**src/rtl/interrupt_controller_if.sv**
```systemverilog
// Core-side bundle for the interrupt controller: pins, decode strobes, request/vector and status.
// master = core/pin side driving strobes, slave = the controller.
interface interrupt_controller_if;
   logic        int0;
   logic        int1;
   logic        ei_exec;
   logic        di_exec;
   logic        reti_exec;
   logic        irq_ack;
   logic        irq_req;
   logic [15:0] irq_vector;
   logic        ie;
   logic [1:0]  in_service;

   modport master (
      output int0, int1, ei_exec, di_exec, reti_exec, irq_ack,
      input  irq_req, irq_vector, ie, in_service
   );

   modport slave (
      input  int0, int1, ei_exec, di_exec, reti_exec, irq_ack,
      output irq_req, irq_vector, ie, in_service
   );
endinterface

```
**src/rtl/interrupt_controller.sv**
```systemverilog
// INT0/INT1 edge capture, masking, priority and IE save/restore feeding the core's fetch sequencer.
// Latency: pin rise to IRQ_REQ 4 cycles with INTC_SYNC_EN defined, 2 cycles without.
// No backpressure: a request is held until IRQ_ACK; ACK without a request is ignored.
module interrupt_controller #(
   parameter logic [15:0] VECTOR_BASE   = 16'h0004,
   parameter int          VECTOR_STRIDE = 4
) (
   input  logic            clk,
   input  logic            rst,
   interrupt_controller_if.slave bus
);

   localparam logic [15:0] VEC0 = VECTOR_BASE;
   localparam logic [15:0] VEC1 = VECTOR_BASE + 16'(VECTOR_STRIDE);

   logic [1:0]  pin_s;
   logic [1:0]  prev_q;
   logic [1:0]  edge_det;

   logic [1:0]  pend_q, pend_d;
   logic [1:0]  ins_q, ins_d;
   logic [1:0]  ie_save_q, ie_save_d;
   logic        ie_q, ie_d;
   logic        irq_req_q;
   logic [15:0] irq_vector_q;

   logic        ack_take;
   logic        ack_src;
   logic        elig0;
   logic        elig1;

`ifdef INTC_SYNC_EN
   logic [1:0] sync1_q, sync2_q;

   always_ff @(posedge clk or posedge rst) begin
      if (rst) begin
         sync1_q <= 2'b00;
         sync2_q <= 2'b00;
      end else begin
         sync1_q <= {bus.int1, bus.int0};
         sync2_q <= sync1_q;
      end
   end

   assign pin_s = sync2_q;
`else
   assign pin_s = {bus.int1, bus.int0};
`endif

   always_ff @(posedge clk or posedge rst) begin
      if (rst) prev_q <= 2'b00;
      else     prev_q <= pin_s;
   end

   assign edge_det = pin_s & ~prev_q;

   // The granted source is identified by the vector the core sampled this cycle.
   assign ack_take = bus.irq_ack & irq_req_q;
   assign ack_src  = (irq_vector_q == VEC1);

   always_comb begin
      pend_d    = pend_q;
      ins_d     = ins_q;
      ie_d      = ie_q;
      ie_save_d = ie_save_q;

      if (bus.ei_exec) ie_d = 1'b1;
      if (bus.di_exec) ie_d = 1'b0;

      if (ack_take) begin
         pend_d[ack_src]    = 1'b0;
         ins_d[ack_src]     = 1'b1;
         ie_save_d[ack_src] = ie_q;
         ie_d               = 1'b0;
      end

      // RETI retires the level that was in service before any same-cycle ACK.
      if (bus.reti_exec) begin
         if (ins_q[0]) begin
            ins_d[0] = 1'b0;
            ie_d     = ie_save_q[0];
         end else if (ins_q[1]) begin
            ins_d[1] = 1'b0;
            ie_d     = ie_save_q[1];
         end
      end

      if (edge_det[0])         pend_d[0] = 1'b1;
      if (edge_det[1] && ie_q) pend_d[1] = 1'b1;
   end

   // Eligibility excludes whatever this cycle's ACK is consuming so REQ drops right after it.
   assign elig0 = pend_q[0] & ~ins_q[0] & ~(ack_take & ~ack_src);
   assign elig1 = pend_q[1] & ie_q & (ins_q == 2'b00) & ~ack_take;

   always_ff @(posedge clk or posedge rst) begin
      if (rst) begin
         pend_q       <= 2'b00;
         ins_q        <= 2'b00;
         ie_save_q    <= 2'b00;
         ie_q         <= 1'b0;
         irq_req_q    <= 1'b0;
         irq_vector_q <= 16'h0000;
      end else begin
         pend_q    <= pend_d;
         ins_q     <= ins_d;
         ie_save_q <= ie_save_d;
         ie_q      <= ie_d;
         irq_req_q <= elig0 | elig1;
         if (elig0)      irq_vector_q <= VEC0;
         else if (elig1) irq_vector_q <= VEC1;
         else            irq_vector_q <= 16'h0000;
      end
   end

   assign bus.irq_req    = irq_req_q;
   assign bus.irq_vector = irq_vector_q;
   assign bus.ie         = ie_q;
   assign bus.in_service = ins_q;

endmodule

```
**src/flat_wrapper.sv**
```systemverilog
// flat-port wrapper written by rule: the top's interface ports become plain ports
module interrupt_controller_flat 
#(
   parameter logic [15:0] VECTOR_BASE   = 16'h0004,
   parameter int          VECTOR_STRIDE = 4
)
  (clk, rst, bus_int0, bus_int1, bus_ei_exec, bus_di_exec, bus_reti_exec, bus_irq_ack, bus_irq_req, bus_irq_vector, bus_ie, bus_in_service);
  interrupt_controller_if bus_i ();
  input  logic clk;
  input  logic rst;
  input wire logic [$bits(bus_i.int0)-1:0] bus_int0;
  input wire logic [$bits(bus_i.int1)-1:0] bus_int1;
  input wire logic [$bits(bus_i.ei_exec)-1:0] bus_ei_exec;
  input wire logic [$bits(bus_i.di_exec)-1:0] bus_di_exec;
  input wire logic [$bits(bus_i.reti_exec)-1:0] bus_reti_exec;
  input wire logic [$bits(bus_i.irq_ack)-1:0] bus_irq_ack;
  output wire logic [$bits(bus_i.irq_req)-1:0] bus_irq_req;
  output wire logic [$bits(bus_i.irq_vector)-1:0] bus_irq_vector;
  output wire logic [$bits(bus_i.ie)-1:0] bus_ie;
  output wire logic [$bits(bus_i.in_service)-1:0] bus_in_service;
  assign bus_i.int0 = bus_int0;
  assign bus_i.int1 = bus_int1;
  assign bus_i.ei_exec = bus_ei_exec;
  assign bus_i.di_exec = bus_di_exec;
  assign bus_i.reti_exec = bus_reti_exec;
  assign bus_i.irq_ack = bus_irq_ack;
  assign bus_irq_req = bus_i.irq_req;
  assign bus_irq_vector = bus_i.irq_vector;
  assign bus_ie = bus_i.ie;
  assign bus_in_service = bus_i.in_service;
  interrupt_controller #(.VECTOR_BASE(VECTOR_BASE), .VECTOR_STRIDE(VECTOR_STRIDE)) u_core (.clk(clk), .rst(rst), .bus(bus_i));
endmodule
```
**config.mk**
```make
export PLATFORM = asap7
export DESIGN_NAME = interrupt_controller_flat
export DESIGN_NICKNAME = d
export VERILOG_FILES = /design/src/rtl/interrupt_controller_if.sv /design/src/rtl/interrupt_controller.sv /design/src/flat_wrapper.sv
export SDC_FILE = /design/constraint.sdc
export NUM_CORES = 1
export LEC_CHECK = 0
export ABC_AREA = 1
export BUFFER_PORTS_ARGS = -buffer_cell BUFx4_ASAP7_75t_R
export CORE_ASPECT_RATIO = 0.7
export CORE_UTILIZATION = 35
export CORNER = WC
export CTS_CLUSTER_SIZE = 24
export DETAILED_ROUTE_END_ITERATION = 8
export GPL_ROUTABILITY_DRIVEN = 0
export HOLD_SLACK_MARGIN = 2.0
export SLEW_MARGIN = 0
export SYNTH_ARGS = -nofsm -noshare
export SYNTH_HDL_FRONTEND = slang
export SYNTH_SLANG_ARGS = --single-unit
```
**constraint.sdc**
```tcl
# times in ps, capacitances in fF
create_clock -name clk -period 260 [get_ports clk]
set_input_delay 52 -clock clk [delete_from_list [all_inputs] [get_ports clk]]
set_output_delay 52 -clock clk [all_outputs]
set_load 2 [all_outputs]
```
# Yosys cells after proc, flatten, opt, wreduce, memory -nomap -nowiden
# Index checks and enable logic that the tools add are counted.
[word_totals]
reg_bits = 26
latch_bits = 0
mem_bits_rw = 0
romBits = 0
out_inout_bits = 20
mem_count = 0
[classes]
add_sub_neg = 0
n_mul = 0
div = 0
n_lt_le_gt_ge = 2
eq_ne = 1
shift = 0
n_mux = 19
n_bitwise = 17
n_reduce_logical = 5
[op_table]
columns = ["operator", "n"]
rows = [
  ["$eq 16x4->1 const B", 1],
  ["$mux 16", 1],
  ["$mux 1", 12],
  ["$and 1x1->1", 7],
  ["$mux 2", 3],
  ["$and 2x2->2", 2],
  ["$mux 4", 1],
  ["$not 1->1", 4],
  ["$not 2->2", 2],
  ["$reduce_bool 2->1", 2],
  ["$bwmux 2", 1],
  ["$logic_and 1x1->1", 2],
  ["$logic_not 2->1", 1],
  ["$lt 1x2->1 const B", 1],
  ["$or 2x2->2", 1],
  ["$demux 1 s1", 1],
  ["$ge 1x1->1 const B", 1],
  ["$or 1x1->1", 1],
]

# Logic depth before layout (Yosys ltp)
# Gate-level depths: netlist of run 1.
[depth]
ltp_word = 10
mapped_depth = 5

# Worst setup path after synthesis of run 1
# OpenSTA, ideal clock, no wires.
[synth_path]
path_type = "flip-flop to flip-flop"
start = "reg u_core.irq_vector_q[2], in the netlist u_core.bus.irq_vector[2]"
end = "reg u_core.irq_vector_q[3], in the netlist u_core.bus.irq_vector[3]"
arrival_time_ps = 222.0
t_required_ps = 225.5
path_slack_ps = 3.5
stages_incl_launch_ff = 6
period_less_slack_ps = 256.5
path_cell_list = "DFFASRHQNx1 -> INVx4 -> NOR2x2 -> NOR2x2 -> NOR2x2 -> NOR2x2"
[synth_between]
elab_chain_len = 6
[synth_rtl]
columns = ["item", "line_no", "rtl"]
rows = [
  ["from (decl)", "interrupt_controller.sv:25", "logic [15:0] irq_vector_q;"],
  ["from (signal assigned)", "interrupt_controller.sv:103", "irq_vector_q <= 16'h0000;"],
  ["from (signal assigned)", "interrupt_controller.sv:110", "if (elig0) irq_vector_q <= VEC0;"],
  ["from (signal assigned)", "interrupt_controller.sv:111", "else if (elig1) irq_vector_q <= VEC1;"],
  ["$eq 16x4->1", "interrupt_controller.sv:59", "assign ack_src = (irq_vector_q == VEC1);"],
  ["$not 1->1", "interrupt_controller.sv:93", "assign elig0 = pend_q[0] & ~ins_q[0] & ~(ack_take & ~ack_src);"],
  ["$and 1x1->1", "interrupt_controller.sv:93", ""],
  ["$not 1->1", "interrupt_controller.sv:93", ""],
  ["$and 1x1->1", "interrupt_controller.sv:93", ""],
  ["named net u_core.elig0", "interrupt_controller.sv:29", "logic elig0;"],
  ["$mux 16", "interrupt_controller.sv:110", ""],
]
# The timed path passes the listed nets, and every way through them passes these cells.
# A chain may end at the register's enable or synchronous reset.

# Worst setup path in the final report of run 1
[layout_path]
start = "reg u_core.irq_req_q, in the netlist u_core.bus.irq_req"
end = "out bus_irq_req"
[layout_rtl]
columns = ["item", "line_no", "rtl"]
rows = [
  ["from (decl)", "interrupt_controller.sv:24", "logic irq_req_q;"],
  ["from (signal assigned)", "interrupt_controller.sv:109", "irq_req_q <= elig0 | elig1;"],
  ["to (decl)", "flat_wrapper.sv:17", "output wire logic [$bits(bus_i.irq_req)-1:0] bus_irq_req;"],
]
# No word-level cell between the ends.

==> impl_metrics.tcl, run 1 <==
set metrics [dict create \
    path_clk_slew_ps 36 \
    cts.sinks 12 \
    drv_slew 0 \
    first_iter_violations 9 \
    setup_slack_ps -36.57 \
    layout_common_cells "14 x TIELOx1, 12 x BUFx2, 12 x DFFASRHQNx1, 12 x TIEHIx1, 9 x BUFx6f" \
    grt_pass1_wl_um 303 \
    hold_depth 2 \
    synth_area_sq_um 10.38 \
    vdd_drop_max_uv 3869 \
    fin_nets 130 \
    routed_wirelength_um 183 \
    ant_nets 0 \
    wire_per_inst_um 1.196 \
    cts_made_buffers 3 \
    dp_hpwl_um 139.1 \
    tritoncts "done" \
    cp_data_required_time_ps 208 \
    rsz0062_at_grt "yes" \
    status "complete, but fails checks" \
    syn2layout_area_growth_pct 44.94 \
    multiInputGateArea_sq_um 4.097 \
    powerDensity_nw_per_um2 18100 \
    path_max_fanout 2 \
    reg2reg_slack_ps -23 \
    violations "negative setup slack" \
    min_period_over_period_pct 114.1 \
    reg2reg_to "u_core.bus.irq_vector[3]" \
    clockRootBuffer "BUFx2" \
    die_w_um 8.509 \
    io_pins 28 \
    crit_arrival_ps 245 \
    avgSynthCellArea_sq_um 0.1348 \
    fin_hold_ws_ps 25.73 \
    end_kind "output port" \
    skew_ps 4.264 \
    vias 653 \
    antenna_cells 0 \
    fin_crit_ps 296.6 \
    rows 16 \
    setup_tns_ps -184.7 \
    grt_start_max_net_pins 13 \
    die_y_um 6.556 \
    seq_area_sq_um 4.549 \
    die_area_sq_um 55.79 \
    relSlewSlack_pct 49.33 \
    holdCritStartpoint "bus_int1" \
    holdCritPathClass "primary input to flop" \
    leakage_nw 157.3 \
    critPathLaunchType "flop" \
    synth_cell_types 21 \
    r2r_start "u_core.bus.irq_vector[2]" \
    critPathLaunch "u_core.bus.irq_req" \
    drc 0 \
    grt_pass1_vias 720 \
    ys_seq_area_share_pct 43.82 \
    max_freq_ghz 3.372 \
    setup_viol 13 \
    start_util_pct 37.08 \
    grt_usage_pct 4.505 \
    synthCells 77 \
    whs_endpoint "u_core.prev_q[1]" \
    synth_seq_cells 12 \
    drive_gt1_share_pct 43.80 \
    crit_type "flop to output port" \
    hold_viol_final 0 \
    fillers 157 \
    clock_path_buffers 2 \
    dr.pass1.iters 3 \
    cts_htree_levels 1 \
    insertion_delay_ps 61 \
    viasPerCell 4.268 \
    port_buffers 13 \
    yosys_warnings 1 \
    worst_pin_slew_ps 162.2 \
    grt_overflow 0 \
    mostFrequentLayoutCell "TIELOx1" \
    max_cap_viol_count 0 \
    rr_worst_depth 6 \
    core_area_sq_um 27.99 \
]
## Yosys cell counts
library cell,count,share of area [%]
AND3x4,1,2.0
NOR2x2,4,5.6
BUFx2,14,9.8
DFFASRHQNx1,12,44
TIEHIx1,1,0.42
OAI21x1,2,2.2
INVx1,6,2.5
AOI21x1,3,3.4
BUFx4f,1,1.1
INVx4,2,1.7
NAND3x1,2,3.1
NAND2x1,10,8.4
NAND2x2,2,2.8
OA21x2,1,0.98
TIELOx1,1,0.42
AND3x1,1,0.84
OR2x2,1,0.84
AO21x1,4,3.4
INVx3,1,0.70
NOR2x1,5,4.2
INVx2,3,1.7
## state kept, by name (all words and copies together) (netlist names)
register               count
u_core.bus.ie              1
u_core.bus.in_service      2
u_core.bus.irq_req         1
u_core.bus.irq_vector      2
u_core.ie_save_q           2
u_core.pend_q              2
u_core.prev_q              2
## power breakdown
part / leakage (nW) / internal, W / total [W] / switching [W]
Clock: 6.13 / 0.0000193 / 0.0000338 / 0.0000145
Combinational: 123 / 0.0000873 / 0.000165 / 0.0000778
Sequential: 28.0 / 0.0000618 / 0.0000733 / 0.0000115
## worst max path at each step
stage | slack (ps) | to | depth (start not counted)
after detailed placement | 0.1 | u_core.bus.irq_vector[3] | 5
after floorplan | 3 | u_core.bus.irq_vector[3] | 5
final | -37 | bus_irq_req | 3
after global routing | -46 | bus_irq_vector[2] | 3
after global placement | 3 | u_core.bus.irq_req | 4
after CTS | -38 | bus_irq_req | 3
## critical path, cell delays in order, from the launching register on
cell	delay, ps
DFFASRHQNx1	115
INVx4	20
BUFx6f	26
BUFx6f	22
## cell families after synthesis
logic type	synth area share, %
flops	43.82
simple gates	27.81
buf+inv	17.56
compound gates	9.972
other cells	0.8427
## stage by stage
step	util (%)	setup slack (ps)	power [W]	cell area [sq um]	std cells
floorplan	-	3.463	0.0001645	11.43	101
global placement	46.15	3.266	0.0001941	12.92	135
CTS	53.33	-37.92	0.0002686	14.93	153
detailed placement	46.15	0.1221	0.0001947	12.92	135
global route	53.75	-46.19	0.0002826	15.05	153
finish	53.75	-36.57	0.0002723	15.05	153
## timing repair
action                                  CTS  global route
setup buffers                            12             0
endpoints found under the setup margin    9            16
hold endpoints to repair                  2             0
hold buffers                              2             0
resized for setup                        21             6
pin swaps                                 5             3
## routing by layer
layer / GRT usage, % / up-vias / wire length [um]
M3: 8.045 / 32 / 78
M4: 4.157 / 12 / 24
M6: 0 / 0 / 0
M1: - / 277 / -
M2: 8.817 / 332 / 73
M7: 0 / - / 0
M5: 1.373 / 0 / 7
## area by class of cell
type	count	area share (%)
Tie cell	26	7.558
Tap cell	32	6.202
Clock buffer	4	2.616
Multi-Input combinational cell	36	27.23
Inverter	12	4.651
Sequential cell	12	30.23
Timing Repair Buffer	31	21.51
(Power assumes the default switching activity.)
==> run 2: changes to the inputs <==
--- a/config.mk
+++ b/config.mk
@@ -14,6 +14,7 @@
 export DETAILED_ROUTE_END_ITERATION = 8
 export GPL_ROUTABILITY_DRIVEN = 0
 export HOLD_SLACK_MARGIN = 2.0
+export SETUP_SLACK_MARGIN = 15.0
 export SLEW_MARGIN = 0
 export SYNTH_ARGS = -nofsm -noshare
 export SYNTH_HDL_FRONTEND = slang
==> run 2 against run 1 <==
Effect of this change:
- the flow still finishes with violations (negative setup slack)
- routed wire length is 4.4% lower
- cell count rose by 1.3%
- utilization grew 0.83 points
- sequential power barely moved
- die area unchanged
- maximum frequency grew 0.95%
- design area grew 1.5%
- total power is 0.61% higher
- global-route usage down 0.17 points
- register-to-register slack got worse by 6 ps
- first-iteration DRC count unchanged
- sequential share of layout area shrank 0.46 points
- critical path type unchanged
- largest cell class unchanged
- largest power group unchanged
- highest routed layer unchanged
==> impl_metrics.tcl, run 2 (synthesis results as in run 1) <==
set metrics [dict create \
    status "complete, but fails checks" \
    violations "negative setup slack" \
    max_stage_delay_ps 114 \
    drc 0 \
    skew_ps 5.764 \
    path_max_fanout 2 \
    port_buffers 13 \
    syn2layout_area_growth_pct 47.19 \
    core_area_sq_um 27.99 \
    drv_slew 0 \
    crit_top_cell "BUFx6f" \
    fin_crit_ps 293.8 \
    end_kind "output port" \
    die_w_um 8.509 \
    routed_wirelength_um 175 \
    first_iter_violations 9 \
    wire_per_inst_um 1.129 \
    max_freq_ghz 3.404 \
    powerDensity_nw_per_um2 17930 \
    tritoncts "done" \
    clock_path_buffers 2 \
    crit_arrival_ps 242 \
    power.total_w 0.0002740 \
    critPathLaunch "u_core.bus.irq_req" \
    die_area_sq_um 55.79 \
    fin_nets 132 \
    grt_overflow 0 \
    insertion_delay_ps 61 \
    cts_made_buffers 3 \
    holdCritPathClass "primary input to flop" \
    worst_pin_slew_ps 157.8 \
    fin_hold_ws_ps 25.80 \
    grt_pass1_wl_um 291 \
    rsz0062_at_grt "yes" \
    leakage_nw 158.9 \
    crit_type "flop to output port" \
    hold_viol_final 0 \
    dr.pass1.iters 2 \
    setup_slack_ps -33.78 \
    crit_path_end "bus_irq_req" \
    slowest_stage "DFFASRHQNx1" \
    clockRootBuffer "BUFx2" \
    path_cells "INVx4 > BUFx6f > BUFx6f" \
    relSlewSlack_pct 50.70 \
    vias 678 \
    grt_pass1_vias 713 \
    setup_viol 15 \
    r2r_start "u_core.bus.irq_req" \
    max_cap_viol_count 0 \
    rr_worst_depth 7 \
    viasPerCell 4.374 \
    vdd_drop_max_uv 3600 \
    min_period_over_period_pct 113.0 \
    cp_data_required_time_ps 208 \
    start_util_pct 37.08 \
    dp_hpwl_um 137.9 \
    grt_start_max_net_pins 13 \
    reg2reg_to "u_core.bus.ie" \
    mostFrequentLayoutCell "BUFx2" \
    drive_gt1_share_pct 45.53 \
    rows 16 \
    die_y_um 6.556 \
    grt_usage_pct 4.333 \
    reg2reg_slack_ps -28 \
    layout_common_cells "16 x BUFx2, 14 x TIELOx1, 12 x DFFASRHQNx1, 12 x TIEHIx1" \
    final_area_sq_um 15.28 \
    cts.sinks 12 \
    io_pins 28 \
    antenna_cells 0 \
    ant_nets 0 \
    path_clk_slew_ps 37 \
    critPathLaunchType "flop" \
    cts_htree_levels 1 \
    placed_cell_area_sq_um 12.85 \
]
run 2: worst min path at each step:
| stage | slack (ps) | depth (start not counted) | from | to |
|---|---|---|---|---|
| 2_1_floorplan | 33 | 0 | bus_int0 | u_core.prev_q[0] |
| 6_report | 26 | 2 | bus_int0 | u_core.prev_q[0] |
| 3_5_place_dp | 72 | 1 | bus_int1 | u_core.prev_q[1] |
| 3_3_place_gp | 72 | 1 | bus_int1 | u_core.prev_q[1] |
| 4_1_cts | 2 | 1 | bus_int1 | u_core.prev_q[1] |
| 5_1_grt | 23 | 2 | bus_int0 | u_core.prev_q[0] |
run 2: final cells by class:
class                           instances  area [sq um]
Clock buffer                            4        0.3937
Fill cell                             165         12.71
Inverter                               12        0.6853
Multi-Input combinational cell         36         4.228
Sequential cell                        12         4.549
Tap cell                               32        0.9331
Tie cell                               26         1.137
Timing Repair Buffer                   33         3.353
run 2: timing repair:
action                                  CTS  global route
hold buffers                              1             1
gates resized for setup                  17            10
pin swaps                                 6             9
setup buffers                            13             1
endpoints found under the setup margin   14            16
endpoints found under the hold margin     1             1
run 2: metal layers:
metal,wire [um],GRT usage [%],up-vias
M7,0,0,-
M6,0,0,0
M5,12,1.696,0
M4,19,3.310,17
M3,83,8.224,38
M2,60,8.228,343
M1,-,-,280
run 2: report_power, final:
part	internal, W	leakage (nW)	switching (W)
clock	0.0000193	6.13	0.0000140
combinational	0.0000886	125	0.0000786
sequential	0.0000618	28.0	0.0000116
total	0.000170	159	0.000104
run 2: metrics by stage:
stage / worst slack, ps / util (%) / cells / TNS [ps]
2_1_floorplan: 4.303 / - / 101 / 0
3_3_place_gp: 4.722 / 45.89 / 135 / 0
3_5_place_dp: 1.740 / 45.89 / 135 / 0
4_1_cts: -34.84 / 52.29 / 153 / -206.1
5_1_grt: -41.59 / 54.58 / 155 / -354.4
6_report: -33.78 / 54.58 / 155 / -225.4
run 2: worst max-delay path, delay by kind of cell (launching register included):
kind | cells | cell delay [ps]
buf+inv | 3 | 66
flops | 1 | 114
==> run 3: changes to the inputs <==
--- a/config.mk
+++ b/config.mk
@@ -15,6 +15,7 @@
 export GPL_ROUTABILITY_DRIVEN = 0
 export HOLD_SLACK_MARGIN = 2.0
 export SETUP_SLACK_MARGIN = 15.0
+export SKIP_CTS_REPAIR_TIMING = 1
 export SLEW_MARGIN = 0
 export SYNTH_ARGS = -nofsm -noshare
 export SYNTH_HDL_FRONTEND = slang
==> constraint.sdc (replaced) <==
# times in ps, capacitances in fF
create_clock -name clk -period 260 [get_ports clk]
set_input_delay 52 -clock clk [delete_from_list [all_inputs] [get_ports clk]]
set_output_delay 52 -clock clk [all_outputs]
set_load 1 [all_outputs]
==> run 3 against run 2 <==
Effect of this change:
- the run still ends with negative setup slack unresolved
- clock skew decreased by 0.29 ps
- sequential power increased by 1%
- worst setup slack got worse by 3.2 ps
- sequential share of layout area increased by 0.91 points
- first-iteration DRC count increased by 33%
- via count decreased by 0.15%
- register-to-register slack improved by 6 ps
- non-clock buffer count decreased by 3
- utilization decreased by 1.6 points
- maximum frequency decreased by 1.1%
- combinational power decreased by 8%
- clock power about the same
- largest cell class unchanged
- largest power group unchanged
- highest routed layer unchanged
==> impl_metrics.tcl, run 3 (synthesis results as in run 1) <==
set metrics [dict create \
    dp_hpwl_um 143.4 \
    drc 0 \
    critPathLaunchType "flop" \
    skew_ps 5.477 \
    first_iter_violations 12 \
    cts_htree_levels 1 \
    io_pins 28 \
    critPathLaunch "u_core.bus.irq_req" \
    antenna_cells 0 \
    holdCritStartpoint "bus_int1" \
    post-place-ws_ps 2.747 \
    clockRootBuffer "BUFx2" \
    die_w_um 8.509 \
    postLayoutCoreUtil_pct 52.97 \
    rr_worst_depth 6 \
    min_period_over_period_pct 114.2 \
    clock_path_buffers 2 \
    path_max_fanout 2 \
    die_area_sq_um 55.79 \
    status "complete, but fails checks" \
    cts_made_buffers 3 \
    vias 677 \
    reg2reg_slack_ps -23 \
    wire_per_inst_um 1.191 \
    ant_nets 0 \
    worst_pin_slew_ps 159.5 \
    crit_type "flop to output port" \
    powerDensity_nw_per_um2 17550 \
    syn2layout_area_growth_pct 42.84 \
    routed_wirelength_um 181 \
    tritoncts "done" \
    fin_hold_ws_ps 26.46 \
    cts.sinks 12 \
    vdd_drop_max_uv 3877 \
    end_kind "output port" \
    holdCritPathClass "primary input to flop" \
    dr_wl_m3_um 71 \
    max_freq_ghz 3.367 \
    setup_viol 16 \
    grt_pass1_vias 561 \
    crit_arrival_ps 245 \
    die_y_um 6.556 \
    cp_data_required_time_ps 208 \
    relSlewSlack_pct 50.14 \
    mostFrequentLayoutCell "BUFx2" \
    grt_start_max_net_pins 13 \
    grt_pass1_wl_um 261 \
    dr_wl_m4_um 29 \
    r2r_start "u_core.bus.irq_req" \
    hold_viol_final 0 \
    setup_slack_ps -36.97 \
    port_buffers 13 \
    layout_common_cells "15 x BUFx2, 14 x TIELOx1, 12 x DFFASRHQNx1, 12 x TIEHIx1, 9 x BUFx6f" \
    whs_endpoint "u_core.prev_q[1]" \
    leakage_nw 152.3 \
    viasPerCell 4.454 \
    dr.pass1.iters 2 \
    reg2reg_to "u_core.ie_save_q[0]" \
    drive_gt1_share_pct 42.50 \
    drv_slew 0 \
    rsz0062_at_grt "yes" \
    fin_crit_ps 297.0 \
    grt_overflow 0 \
    max_cap_viol_count 0 \
    fillers 170 \
    insertion_delay_ps 61 \
    rows 16 \
    violations "negative setup slack" \
    core_area_sq_um 27.99 \
    fin_nets 129 \
    m2_length_um 71 \
    path_clk_slew_ps 36 \
    grt_usage_pct 3.940 \
    hold_depth 2 \
    start_util_pct 37.08 \
]
==> run 3: report_power, final <==
group / internal, W / total, W / leakage, nW / switching (W)
clock network: 0.0000193 / 0.0000333 / 6.13 / 0.0000140
registers: 0.0000618 / 0.0000743 / 28.0 / 0.0000124
logic: 0.0000819 / 0.000153 / 118 / 0.0000707
==> run 3: layer usage <==
layer  part of all wire [%]  track usage (%)  vias to the layer above
M3                       39            5.721                       44
M5                      5.0           0.9693                        0
M4                       16            3.541                       13
M6                        0                0                        0
M1                        -                -                      275
M2                       39            9.577                      345
M7                        0                0                        -
==> run 3: per-stage QoR <==
step | total power [W] | instances | setup TNS [ps] | instance area (sq um)
finish | 0.0002602 | 152 | -205.4 | 14.83
global route | 0.0002704 | 152 | -326.7 | 14.83
CTS | 0.0002212 | 138 | -229.3 | 13.24
detailed placement | 0.0001885 | 134 | 0 | 12.85
global placement | 0.0001874 | 134 | 0 | 12.85
floorplan | 0.0001595 | 101 | 0 | 11.43
==> run 3: worst max-delay path, cell delays in order, from the launching register on <==
cell         delay (ps)
DFFASRHQNx1         117
INVx4                20
BUFx6f               26
BUFx6f               21
==> run 3: layout make-up <==
type | count | area, sq um | area share [%]
sequential | 12 | 4.549 | 30.68
multi-input combinational | 36 | 4.039 | 27.24
timing repair buffer | 30 | 3.076 | 20.75
tie | 26 | 1.137 | 7.670
tap | 32 | 0.9331 | 6.293
inverter | 12 | 0.6998 | 4.720
clock buffer | 4 | 0.3937 | 2.655
==> run 3: worst max-delay path by stage <==
stage / cells past startpoint / end
2_1_floorplan: 5 / u_core.bus.irq_vector[3]
3_3_place_gp: 4 / u_core.bus.irq_req
3_5_place_dp: 5 / u_core.bus.irq_vector[3]
4_1_cts: 3 / bus_irq_req
5_1_grt: 3 / bus_irq_req
6_report: 3 / bus_irq_req
